## config.mk

```make
export PLATFORM = asap7
export DESIGN_NAME = rr_arbiter4_flat
export DESIGN_NICKNAME = d
export VERILOG_FILES = /design/src/rtl/arb_pkg.sv /design/src/rtl/rr_arbiter4_if.sv /design/src/rtl/prio_enc4.sv /design/src/rtl/rr_arbiter4.sv /design/src/flat_wrapper.sv
export SDC_FILE = /design/constraint.sdc
export NUM_CORES = 1
export LEC_CHECK = 0
export CORE_UTILIZATION = 35
export CORNER = TC
export CTS_BUF_LIST = BUFx4_ASAP7_75t_R
export DETAILED_ROUTE_END_ITERATION = 8
export DONT_BUFFER_PORTS = 1
export PLACE_DENSITY_LB_ADDON = 0.2
export SYNTH_ARGS = -nofsm -noshare
export SYNTH_HDL_FRONTEND = slang
export SYNTH_SLANG_ARGS = --single-unit
```

## constraint.sdc

```tcl
# times in ps, capacitances in fF
create_clock -name clk -period 460 [get_ports clk]
set_input_delay 23 -clock clk [delete_from_list [all_inputs] [get_ports clk]]
set_output_delay 23 -clock clk [all_outputs]
set_load 0.5 [all_outputs]
```

## src/rtl/arb_pkg.sv

```systemverilog
// Shared types and helpers for the four-way round-robin arbiter.
package arb_pkg;

    localparam int N_REQ = 4;
    localparam int ID_W  = 2;

    typedef enum logic [0:0] {
        IDLE  = 1'b0,
        GRANT = 1'b1
    } arb_state_e;

    // rot[j] = req[(j + s) mod 4]; the 2-bit sum wraps to give the modulo.
    function automatic logic [N_REQ-1:0] rotate_req(input logic [N_REQ-1:0] req,
                                                    input logic [ID_W-1:0]  s);
        logic [N_REQ-1:0] rot;
        logic [ID_W-1:0]  src;
        rot = {N_REQ{1'b0}};
        for (int j = 0; j < N_REQ; j++) begin
            src    = ID_W'(j) + s;
            rot[j] = req[src];
        end
        return rot;
    endfunction

    function automatic logic [ID_W-1:0] unrotate_id(input logic [ID_W-1:0] k,
                                                    input logic [ID_W-1:0] s);
        return k + s;
    endfunction

endpackage

```

## src/rtl/rr_arbiter4_if.sv

```systemverilog
// Request/grant bundle between the four clients and the arbiter.
interface rr_arbiter4_if;
    logic [3:0] req;
    logic       done;
    logic [3:0] gnt;
    logic [1:0] gnt_id;
    logic       gnt_valid;
    logic       timeout;

    modport master (
        output req, done,
        input  gnt, gnt_id, gnt_valid, timeout
    );

    modport slave (
        input  req, done,
        output gnt, gnt_id, gnt_valid, timeout
    );
endinterface

```

## src/rtl/prio_enc4.sv

```systemverilog
// 4-to-2 priority encoder: highest set bit wins, idx=0 and v=0 for an empty input.
module prio_enc4 (
    input  logic [3:0] x,
    output logic [1:0] idx,
    output logic       v
);

    // Fixed-priority search from bit 3 down to bit 0.
    always_comb begin
        idx = 2'd0;
        v   = 1'b0;
        if (x[3]) begin
            idx = 2'd3;
            v   = 1'b1;
        end else if (x[2]) begin
            idx = 2'd2;
            v   = 1'b1;
        end else if (x[1]) begin
            idx = 2'd1;
            v   = 1'b1;
        end else if (x[0]) begin
            idx = 2'd0;
            v   = 1'b1;
        end else begin
            idx = 2'd0;
            v   = 1'b0;
        end
    end

endmodule

```

## src/rtl/rr_arbiter4.sv

```systemverilog
// Round-robin arbiter for four clients with release-on-done, release-on-drop
// and a hold-time limit; always leaves one idle cycle between grants.
module rr_arbiter4
    import arb_pkg::*;
#(
    parameter int HOLD_MAX = 16,
    parameter int CW       = 4
) (
    input  logic         clk,
    input  logic         rst_n,
    rr_arbiter4_if.slave bus
);

    localparam logic [CW-1:0] HOLD_LAST = CW'(HOLD_MAX - 1);

    arb_state_e       state_r, state_s;
    logic [ID_W-1:0]  ptr_r, ptr_s;
    logic [CW-1:0]    cnt_r, cnt_s;
    logic [N_REQ-1:0] gnt_r, gnt_s;
    logic [ID_W-1:0]  gnt_id_r, gnt_id_s;
    logic             gnt_valid_r, gnt_valid_s;
    logic             timeout_r, timeout_s;

    logic [N_REQ-1:0] rot_s;
    logic [ID_W-1:0]  enc_idx_s;
    logic             enc_v_s;
    logic [ID_W-1:0]  win_id_s;

    // Rotating by the last winner puts that client at the lowest priority.
    assign rot_s    = rotate_req(bus.req, ptr_r);
    assign win_id_s = unrotate_id(enc_idx_s, ptr_r);

    prio_enc4 u_prio_enc4 (
        .x   (rot_s),
        .idx (enc_idx_s),
        .v   (enc_v_s)
    );

    // Next-state, counter, pointer and output-register values.
    always_comb begin
        state_s     = state_r;
        ptr_s       = ptr_r;
        cnt_s       = cnt_r;
        gnt_s       = gnt_r;
        gnt_id_s    = gnt_id_r;
        gnt_valid_s = gnt_valid_r;
        timeout_s   = 1'b0;
        case (state_r)
            IDLE: begin
                if (enc_v_s) begin
                    state_s     = GRANT;
                    ptr_s       = win_id_s;
                    cnt_s       = {CW{1'b0}};
                    gnt_s       = 4'b0001 << win_id_s;
                    gnt_id_s    = win_id_s;
                    gnt_valid_s = 1'b1;
                end else begin
                    state_s = IDLE;
                end
            end
            GRANT: begin
                cnt_s = cnt_r + 1'b1;
                // done and request drop outrank the limit, so timeout only fires alone.
                if (bus.done || !bus.req[gnt_id_r]) begin
                    state_s     = IDLE;
                    cnt_s       = {CW{1'b0}};
                    gnt_s       = 4'b0000;
                    gnt_valid_s = 1'b0;
                end else if (cnt_r == HOLD_LAST) begin
                    state_s     = IDLE;
                    cnt_s       = {CW{1'b0}};
                    gnt_s       = 4'b0000;
                    gnt_valid_s = 1'b0;
                    timeout_s   = 1'b1;
                end else begin
                    state_s = GRANT;
                end
            end
            default: begin
                state_s     = IDLE;
                cnt_s       = {CW{1'b0}};
                gnt_s       = 4'b0000;
                gnt_valid_s = 1'b0;
            end
        endcase
    end

    // State, pointer, counter and registered outputs.
    always_ff @(posedge clk or negedge rst_n) begin
        if (!rst_n) begin
            state_r     <= IDLE;
            ptr_r       <= {ID_W{1'b0}};
            cnt_r       <= {CW{1'b0}};
            gnt_r       <= 4'b0000;
            gnt_id_r    <= 2'd0;
            gnt_valid_r <= 1'b0;
            timeout_r   <= 1'b0;
        end else begin
            state_r     <= state_s;
            ptr_r       <= ptr_s;
            cnt_r       <= cnt_s;
            gnt_r       <= gnt_s;
            gnt_id_r    <= gnt_id_s;
            gnt_valid_r <= gnt_valid_s;
            timeout_r   <= timeout_s;
        end
    end

    assign bus.gnt       = gnt_r;
    assign bus.gnt_id    = gnt_id_r;
    assign bus.gnt_valid = gnt_valid_r;
    assign bus.timeout   = timeout_r;

endmodule

```

## src/flat_wrapper.sv

```systemverilog
// flat-port wrapper written by rule: the top's interface ports become plain ports
module rr_arbiter4_flat import arb_pkg::*;
#(
    parameter int HOLD_MAX = 16,
    parameter int CW       = 4
)
  (clk, rst_n, bus_req, bus_done, bus_gnt, bus_gnt_id, bus_gnt_valid, bus_timeout);
  rr_arbiter4_if bus_i ();
  input  logic clk;
  input  logic rst_n;
  input wire logic [$bits(bus_i.req)-1:0] bus_req;
  input wire logic [$bits(bus_i.done)-1:0] bus_done;
  output wire logic [$bits(bus_i.gnt)-1:0] bus_gnt;
  output wire logic [$bits(bus_i.gnt_id)-1:0] bus_gnt_id;
  output wire logic [$bits(bus_i.gnt_valid)-1:0] bus_gnt_valid;
  output wire logic [$bits(bus_i.timeout)-1:0] bus_timeout;
  assign bus_i.req = bus_req;
  assign bus_i.done = bus_done;
  assign bus_gnt = bus_i.gnt;
  assign bus_gnt_id = bus_i.gnt_id;
  assign bus_gnt_valid = bus_i.gnt_valid;
  assign bus_timeout = bus_i.timeout;
  rr_arbiter4 #(.HOLD_MAX(HOLD_MAX), .CW(CW)) u_core (.clk(clk), .rst_n(rst_n), .bus(bus_i));
endmodule
```

Word level (Yosys, flattened, before mapping)
Cells that the tools add are included.
{"block": "op_classes", "add_sub_neg": 5, "order_cmp": 4, "eq_ne": 3, "shifts": 1, "muxes": 34, "n_bitwise": 1, "n_reduce_logical": 4}
{"operator": "$mux W4", "count": 6}
{"operator": "$mux W1", "count": 18}
{"operator": "$pmux W4 S2", "count": 2}
{"operator": "$lt A2 B3 Y1 const B", "count": 4}
{"operator": "$bmux W1 S2", "count": 4}
{"operator": "$add A2 B2 Y2 const A", "count": 2}
{"operator": "$add A4 B1 Y4 const B", "count": 1}
{"operator": "$eq A4 B4 Y1 const B", "count": 1}
{"operator": "$mux W2", "count": 2}
{"operator": "$pmux W1 S2", "count": 2}
{"operator": "$reduce_and A2 Y1", "count": 2}
{"operator": "$shl A1 B2 Y4 const A", "count": 1}
{"operator": "$ne A3 B3 Y1 const B", "count": 1}
{"operator": "$add A1 B2 Y2 const A", "count": 1}
{"operator": "$add A2 B2 Y2", "count": 1}
{"operator": "$ne A2 B1 Y1 const B", "count": 1}
{"operator": "$logic_not A1 Y1", "count": 1}
{"operator": "$logic_or A1 B1 Y1", "count": 1}
{"operator": "$not A1 Y1", "count": 1}
{"block": "word_totals", "ff_bits": 13, "out_inout_bits": 8, "word_cells": 58}

Logic depth before layout (Yosys ltp)
Gate-level depths: netlist of the first run.
{"block": "depth", "ltp_word": 10, "depth_mapped": 7, "mapped_depth_nobuf": 6}

Hierarchy
A second synthesis of the first run with hierarchy kept.
{"block": "hier_totals", "cells_unflattened": 99, "area_unflattened_um2": 12.845}
{"module": "rr_arbiter4", "instances": 1, "cells_per_inst": 95, "area_each_um2": 12.451, "seq_area_each_um2": 4.928}
{"module": "prio_enc4", "instances": 1, "cells_per_inst": 4, "area_each_um2": 0.394, "seq_area_each_um2": 0.000}

Worst setup path after synthesis of the first run
Ideal clock, no wire load.
{"block": "synth_path", "kind": "reg2reg", "start": "register u_core.ptr_r[0]", "end": "register u_core.gnt_r[1] (netlist: u_core.bus.gnt[1])", "setup_ps": 26.9, "arrival_ps": 227.4, "required_time_ps": 433.1, "slack_ps": 205.7, "path_stages_with_launch": 8, "synth_period_minus_slack_ps": 254.3, "path_cell_list": "DFFASRHQNx1 > BUFx6f > NAND2x1 > OA21x2 > OAI22x1 > AO21x2 > OR4x1 > OAI21x1"}
{"block": "synth_between", "elab_chain_len": 10, "elab_cells_between_ends": 28, "classes_between": "add/sub: 4; eq/ne: 2; shift: 1; mux: 18; reduce/logical: 3"}
{"element": "start, declared", "line_no": "rr_arbiter4.sv:17", "source": "logic [ID_W-1:0] ptr_r, ptr_s;"}
{"element": "start signal, assigned", "line_no": "rr_arbiter4.sv:92", "source": "ptr_r <= {ID_W{1'b0}};"}
{"element": "start signal, assigned", "line_no": "rr_arbiter4.sv:100", "source": "ptr_r <= ptr_s;"}
{"element": "$add A1 B2 Y2", "line_no": "arb_pkg.sv:19", "source": "src = ID_W'(j) + s;"}
{"element": "$bmux W1 S2", "line_no": "arb_pkg.sv:20", "source": "rot[j] = req[src];"}
{"element": "$mux W1 (not written as such)", "line_no": "arb_pkg.sv:20"}
{"element": "$mux W1", "line_no": "prio_enc4.sv:18", "source": "end else if (x[1]) begin"}
{"element": "$mux W2", "line_no": "prio_enc4.sv:15", "source": "end else if (x[2]) begin"}
{"element": "$mux W2", "line_no": "prio_enc4.sv:12", "source": "if (x[3]) begin"}
{"element": "$add A2 B2 Y2", "line_no": "arb_pkg.sv:27", "source": "return k + s;"}
{"element": "$shl A1 B2 Y4", "line_no": "rr_arbiter4.sv:54", "source": "gnt_s = 4'b0001 << win_id_s;"}
{"element": "$mux W4", "line_no": "rr_arbiter4.sv:50", "source": "if (enc_v_s) begin"}
{"element": "$pmux W4 S2", "line_no": "rr_arbiter4.sv:48", "source": "case (state_r)"}
{"element": "end signal, assigned", "line_no": "rr_arbiter4.sv:102", "source": "gnt_r <= gnt_s;"}
{"element": "end, declared", "line_no": "rr_arbiter4.sv:19", "source": "logic [N_REQ-1:0] gnt_r, gnt_s;"}
Several ways; a longest one is shown, not always the timed one. The select of a mux whose other input is x is not followed.
A chain may end at the register's enable or synchronous reset.

Final worst setup path of the first run
Ends and elaborated chain as after synthesis.

==> PnR_summary.wiki, run 1 <==
{| class="wikitable"
! Metric !! Value
|-
| Static leakage power || 7.85 nW
|-
| Number of instances in the synthesized netlist || 85
|-
| Largest fanout of any net on the critical path || 8
|-
| TritonRoute pass-1 iters || 2
|-
| Global-route M4 utilization || 0.0205
|-
| Count of distinct cell types in the synthesized netlist || 24
|-
| Post-DR vias/cell || 5.43
|-
| Horizontal extent of the die || 7.68 um
|-
| Global-route wire length before repair || 311 um
|-
| M4 wirelength from detailed routing || 17 um
|-
| Worst vdd rail ir drop || 5.55 mV
|-
| Worst-Margin Slew || 78.7 ps
|-
| Warnings from Yosys || 1
|-
| Fraction of power consumed by combinational cells || 0.442
|-
| Switching power as a share of total power || 0.394
|-
| Cell area after placement || 12.7 um^2
|-
| Final wirelength || 196 um
|-
| Leading area contributor after synthesis || DFFASRHQNx1_ASAP7_75t_R
|-
| Maximum operating frequency || 3550 MHz
|-
| Internal portion of total power || 0.0894 mW
|-
| Detailed placement HPWL || 151 um
|-
| Clock tree from TritonCTS || done
|-
| Area Growth Syn to Fin || 17.9%
|-
| Antenna violation net count after detailed routing || 0
|-
| Endpoints failing hold || 0
|-
| Remaining design rule violation count || 0
|-
| PD cells || 11100 mW/mm^2
|-
| Classification of the worst-slack hold path || primary input to async pin
|-
| Register-to-Register Setup Slack || 178 ps
|-
| Clock network power share || 0.177
|-
| DIE AREA || 59.0 um^2
|-
| Worst setup path class || flip-flop to flip-flop
|-
| Largest net degree at the start of global routing || 14
|-
| Initial core utilization || 0.373
|-
| Routed length on M3 || 95 um
|-
| Data required time at the worst endpoint || 490 ps
|-
| Flip-flop and latch count after synthesis || 13
|-
| DRC marker count from the first detailed-route iteration || 36
|-
| CP startpoint kind || flip-flop
|-
| Final GP Congestion || 0.458
|-
| Clock insertion delay at the later pin of the skew report || 48 ps
|-
| RSZ-0062 raised after global routing || false
|-
| Vias in the first global route || 707
|-
| Post-route cell area || 13.3 um^2
|-
| Status || finished clean
|-
| Mean instance size in the synthesized netlist || 0.133 um^2
|-
| Slew margin rel. || 0.754
|-
| Sequential area share after synthesis || 0.436
|-
| # fillers || 156
|-
| Share of final-layout standard cells stronger than drive strength 1 || 0.196
|-
| Terminus of the critical flop-to-flop path || u_core.bus.gnt[1]
|-
| Total congestion overflow after global routing || 0
|-
| Maximum level of the CTS H-tree || 1
|-
| Fin nets || 110
|-
| Worst reg2reg path startpoint || u_core.ptr_r[0]
|-
| Synthesized cell area || 11.3 um^2
|-
| Minimum hold slack || 8.33 ps
|-
| Area of the placeable core || 30.3 um^2
|-
| CP Capture Type || flip-flop
|-
| Global-route M2 utilization || 0.0877
|-
| Chip height || 7.68 um
|-
| Portion of total power attributed to sequential cells || 0.381
|-
| Placed Cells incl. Taps || 135
|-
| Final setup skew || 1.87 ps
|-
| Global-route track usage on M3 || 0.0815
|-
| # rows || 20
|-
| Switching power || 0.0580 mW
|-
| Clock sinks || 13
|-
| Leading post-synthesis cells by instance count || AO21x1_ASAP7_75t_R, DFFASRHQNx1_ASAP7_75t_R, INVx1_ASAP7_75t_R
|-
| Routed wire per std cell || 1.38 um
|-
| CTS Buf Count || 3
|-
| Antenna diodes || 0
|-
| CTS max path bufs || 2
|-
| Final critical delay including setup and external delays || 282 ps
|-
| Non-filler instance count after layout || 142
|-
| I/O pin count || 15
|-
| MaxCap Viol Count || 0
|-
| Gates resized, CTS repair || 0
|-
| Layer with the highest usage || M2
|-
| Launch point of the critical path || u_core.ptr_r[0]
|-
| Summed negative setup slack over all endpoints || 0 ps
|-
| Root cell of the clock tree || BUFx4_ASAP7_75t_R
|-
| Clock-pin slew reported for the worst setup and hold paths after clock tree synthesis || 17 ps
|-
| # port buffers || 0
|-
| Total Routing Usage GR || 0.0421
|-
| Timing endpoint of the critical path || u_core.bus.gnt[1]
|-
| Via count || 771
|-
| Proportion of register bits with asynchronous set or reset after synthesis || 1.00
|-
| Data arrival time of the critical path || 312 ps
|-
| Area share of the leading cell type in the synthesized netlist || 0.436
|-
| # setup viols final || 0
|-
| Worst reg-to-reg path cell count || 6
|-
| Top flip-flop cell by instance count after synthesis || DFFASRHQNx1_ASAP7_75t_R
|-
| Period utilisation layout || 0.613
|-
| Fin. max-slew vios || 0
|-
| Top cells by area in the synthesized netlist || DFFASRHQNx1_ASAP7_75t_R, AO21x1_ASAP7_75t_R, INVx1_ASAP7_75t_R
|-
| Total routed wire length on the M2 layer || 70 um
|}
-- power groups by stage --
stage | sequential (mW) | combinational [mW] | clock [mW]
6_report | 0.0562 | 0.0652 | 0.0260
5_1_grt | 0.0571 | 0.0688 | 0.0273
4_1_cts | 0.0563 | 0.0659 | 0.0265
3_5_place_dp | 0.0572 | 0.0645 | 0
3_3_place_gp | 0.0571 | 0.0641 | 0
2_1_floorplan | 0.0503 | 0.0705 | 0
-- cells in the final DEF (no fill, tap or decap), drive strengths merged --
| cell | netlist | layout |
|---|---|---|
| OR2 | 2 | 2 |
| INV | 16 | 16 |
| AND2 | 2 | 2 |
| NOR2 | 5 | 5 |
| OAI21 | 2 | 2 |
| AO21 | 14 | 14 |
| AND3 | 2 | 2 |
| AOI211 | 1 | 1 |
| AO32 | 3 | 3 |
| AOI21 | 2 | 2 |
| DFFASRHQN | 13 | 13 |
| OAI22 | 1 | 1 |
| OA21 | 5 | 5 |
| TIEHI | 1 | 13 |
| OR3 | 4 | 4 |
| OR4 | 1 | 1 |
| AO22 | 3 | 3 |
| NAND2 | 5 | 5 |
| AND4 | 1 | 1 |
| BUF | 2 | 7 |
-- critical path, cell delays in order, from the launching register on --
cell,delay (ps)
DFFASRHQNx1_ASAP7_75t_R,90
NAND2x1_ASAP7_75t_R,27
OA21x2_ASAP7_75t_R,26
OAI22x1_ASAP7_75t_R,25
AO21x2_ASAP7_75t_R,42
OR4x1_ASAP7_75t_R,42
OAI21x1_ASAP7_75t_R,10
-- layer usage --
layer,part of all wire,vias to the layer above
M1,-,308
M2,0.36,407
M3,0.48,39
M4,0.087,17
M5,0.061,0
M6,0,0
M7,0,-
-- state kept, by name, summed over array words and instances, names as in the netlist --
register / flops
u_core.state_r: 1
u_core.bus.gnt: 4
u_core.bus.gnt_valid: 1
u_core.cnt_r: 4
u_core.bus.timeout: 1
u_core.ptr_r: 2
-- final cells by class --
type                       count  area [um^2]  share of cell area
timing repair buffer           3        0.219              0.0164
tap                           40         1.17              0.0875
clock buffer                   4        0.408              0.0306
multi-input combinational     53         5.23               0.393
tie                           13        0.569              0.0427
inverter                      16        0.802              0.0602
sequential                    13         4.93               0.370
-- per-stage QoR --
| step | utilization | power, mW | worst slack, ps |
|---|---|---|---|
| 2_1_floorplan | - | 0.121 | 206 |
| 3_3_place_gp | 0.419 | 0.121 | 179 |
| 3_5_place_dp | 0.419 | 0.122 | 175 |
| 4_1_cts | 0.439 | 0.149 | 179 |
| 5_1_grt | 0.439 | 0.153 | 170 |
| 6_report | 0.439 | 0.147 | 178 |
-- repair_timing --
action                                 in CTS  in global routing
setup buffers                               0                  0
endpoints found under the hold margin      13                  0
hold buffers                                3                  0
-- worst min path at each step --
stage / startpoint / endpoint / slack, ps / cells after the start
after floorplan: rst_n / u_core.bus.gnt[0] / 2 / 0
after global placement: rst_n / u_core.bus.gnt[1] / 2 / 0
after detailed placement: rst_n / u_core.bus.gnt[2] / 2 / 0
after CTS: rst_n / u_core.cnt_r[1] / 9 / 3
after global routing: rst_n / u_core.cnt_r[1] / 9 / 3
final: rst_n / u_core.ptr_r[0] / 8 / 3
-- kinds of logic (layout without fill, tap and decap cells) --
family	Yosys count	after routing	synth area share
compound gates	31	31	0.290
buf+inv	18	23	0.0968
flops	13	13	0.436
other cells	1	13	0.00387
simple gates	22	22	0.173
(Power assumes the default switching activity.)
==> run 2, diff against run 1 <==
==> constraint.sdc (replaced) <==
# times in ps, capacitances in fF
create_clock -name clk -period 280 [get_ports clk]
set_input_delay 14 -clock clk [delete_from_list [all_inputs] [get_ports clk]]
set_output_delay 14 -clock clk [all_outputs]
set_load 0.5 [all_outputs]
==> PnR_summary.wiki, run 2 (same netlist as run 1, synthesis figures left out) <==
{| class="wikitable"
! Metric !! Value
|-
| Fin. max-slew vios || 0
|-
| Final wirelength || 208 um
|-
| Area Growth Syn to Fin || 20.9%
|-
| Depth of the worst hold-timing path || 3
|-
| Worst vdd rail ir drop || 9.53 mV
|-
| CTS max path bufs || 2
|-
| Classification of the worst-slack hold path || primary input to flip-flop
|-
| M4 wirelength from detailed routing || 12 um
|-
| Total routed wire length on the M2 layer || 71 um
|-
| Data arrival time of the critical path || 303 ps
|-
| Largest fanout of any net on the critical path || 8
|-
| DRC marker count from the first detailed-route iteration || 33
|-
| Final GP Congestion || 0.457
|-
| # port buffers || 0
|-
| Share of final-layout standard cells stronger than drive strength 1 || 0.226
|-
| Initial core utilization || 0.373
|-
| Via count || 810
|-
| Total power of the final layout || 0.251 mW
|-
| Root cell of the clock tree || BUFx4_ASAP7_75t_R
|-
| Worst-Margin Slew || 77.9 ps
|-
| Summed negative setup slack over all endpoints || 0 ps
|-
| MaxCap Viol Count || 0
|-
| Antenna diodes || 0
|-
| Total congestion overflow after global routing || 0
|-
| Register-to-Register Setup Slack || 8 ps
|-
| Fin nets || 114
|-
| Worst setup path class || flip-flop to flip-flop
|-
| Endpoints failing hold || 0
|-
| Most frequent cells in the layout || INVx1_ASAP7_75t_R, AO21x1_ASAP7_75t_R, DFFASRHQNx1_ASAP7_75t_R, TIEHIx1_ASAP7_75t_R
|-
| Final setup skew || 1.84 ps
|-
| Remaining design rule violation count || 0
|-
| CP startpoint kind || flip-flop
|-
| Gates resized, CTS repair || 0
|-
| Maximum operating frequency || 3670 MHz
|-
| Data required time at the worst endpoint || 310 ps
|-
| Static leakage power || 8.36 nW
|-
| Worst reg2reg path startpoint || u_core.ptr_r[0]
|-
| Clock sinks || 13
|-
| PD cells || 18400 mW/mm^2
|-
| RSZ-0062 raised after global routing || false
|-
| Sequential Area || 4.93 um^2
|-
| Post-DR vias/cell || 5.55
|-
| CTS Buf Count || 3
|-
| Worst reg-to-reg path cell count || 6
|-
| # setup viols final || 0
|-
| # rows || 20
|-
| Clock-pin slew reported for the worst setup and hold paths after clock tree synthesis || 17 ps
|-
| Period utilisation layout || 0.973
|-
| Routed length on M3 || 110 um
|-
| Area of the placeable core || 30.3 um^2
|-
| CP Capture Type || flip-flop
|-
| Terminus of the critical flop-to-flop path || u_core.bus.gnt[1]
|-
| Maximum level of the CTS H-tree || 1
|-
| Chip height || 7.68 um
|-
| I/O pin count || 15
|-
| Vias in the first global route || 810
|-
| Clock insertion delay at the later pin of the skew report || 49 ps
|-
| TritonRoute pass-1 iters || 3
|-
| Clock tree from TritonCTS || done
|-
| Start point of the worst min-delay path || bus_req[2]
|-
| Antenna violation net count after detailed routing || 0
|-
| Detailed placement HPWL || 166 um
|-
| Total Routing Usage GR || 0.0463
|-
| Routed wire per std cell || 1.42 um
|-
| Largest net degree at the start of global routing || 14
|-
| Endpoint of the worst hold path || u_core.ptr_r[1]
|-
| Global-route wire length before repair || 349 um
|-
| DIE AREA || 59.0 um^2
|-
| Status || finished clean
|-
| # fillers || 179
|-
| Horizontal extent of the die || 7.68 um
|-
| Slew margin rel. || 0.756
|-
| Final critical delay including setup and external delays || 272 ps
|-
| Footprint of the multi-input gates || 5.23 um^2
|}
==> run 2: cell types whose count changed in the layout (fill, tap and decap cells not counted) <==
cell               change
BUFx2_ASAP7_75t_R      +1
BUFx3_ASAP7_75t_R      +3
==> run 2: power breakdown <==
group / internal, mW / total [mW] / leakage, nW / switching (mW)
clock network: 0.0255 / 0.0436 / 0.477 / 0.0180
logic: 0.0568 / 0.118 / 5.83 / 0.0611
registers: 0.0704 / 0.0896 / 2.05 / 0.0192
total: 0.153 / 0.251 / 8.36 / 0.0983
==> run 2: how the worst max path moves through the flow <==
stage | from | to | cells after the start
6_report | u_core.ptr_r[0] | u_core.bus.gnt[1] | 6
3_5_place_dp | u_core.ptr_r[0] | u_core.bus.gnt[1] | 6
4_1_cts | u_core.ptr_r[0] | u_core.bus.gnt[1] | 6
5_1_grt | u_core.ptr_r[0] | u_core.bus.gnt[1] | 6
3_3_place_gp | u_core.ptr_r[0] | u_core.bus.gnt[1] | 6
2_1_floorplan | u_core.ptr_r[0] | u_core.bus.gnt[1] | 7
==> run 2: layer usage <==
metal | global-route usage | part of all wire
M2 | 0.0847 | 0.34
M3 | 0.101 | 0.53
M4 | 0.0219 | 0.058
M5 | 0.0173 | 0.067
M6 | 0 | 0
M7 | 0 | 0
==> run 2: stage by stage <==
stage	setup slack [ps]	utilization	area [um^2]	instances	hold WS, ps
4_1_cts	7.57	0.450	13.7	146	1.16
3_5_place_dp	4.41	0.427	13.0	138	-6.91
5_1_grt	0.0387	0.450	13.7	146	1.99
3_3_place_gp	6.25	0.427	13.0	138	-6.86
6_report	7.66	0.450	13.7	146	1.32
2_1_floorplan	25.7	-	11.8	97	-7.16
==> run 2: layout make-up <==
cell class              instances  share of cell area
flip-flops and latches         13               0.361
tie cells                      13              0.0416
clock buffers                   4              0.0299
inverters                      16              0.0587
multi-input cells              53               0.383
well taps                      40              0.0854
repair buffers                  7              0.0406
==> run 2: what timing repair did <==
action                     4_1_cts  5_1_grt
hold endpoints to repair        13        0
setup endpoints to repair        0        0
setup buffers                    0        0
hold buffers                     4        0
==> run 2: worst max-delay path, cell delays in order (launching register included) <==
cell	delay, ps
DFFASRHQNx1_ASAP7_75t_R	90
INVx5_ASAP7_75t_R	20
AO22x1_ASAP7_75t_R	30
AO32x1_ASAP7_75t_R	30
AO21x1_ASAP7_75t_R	31
OR4x1_ASAP7_75t_R	43
OAI21x1_ASAP7_75t_R	9
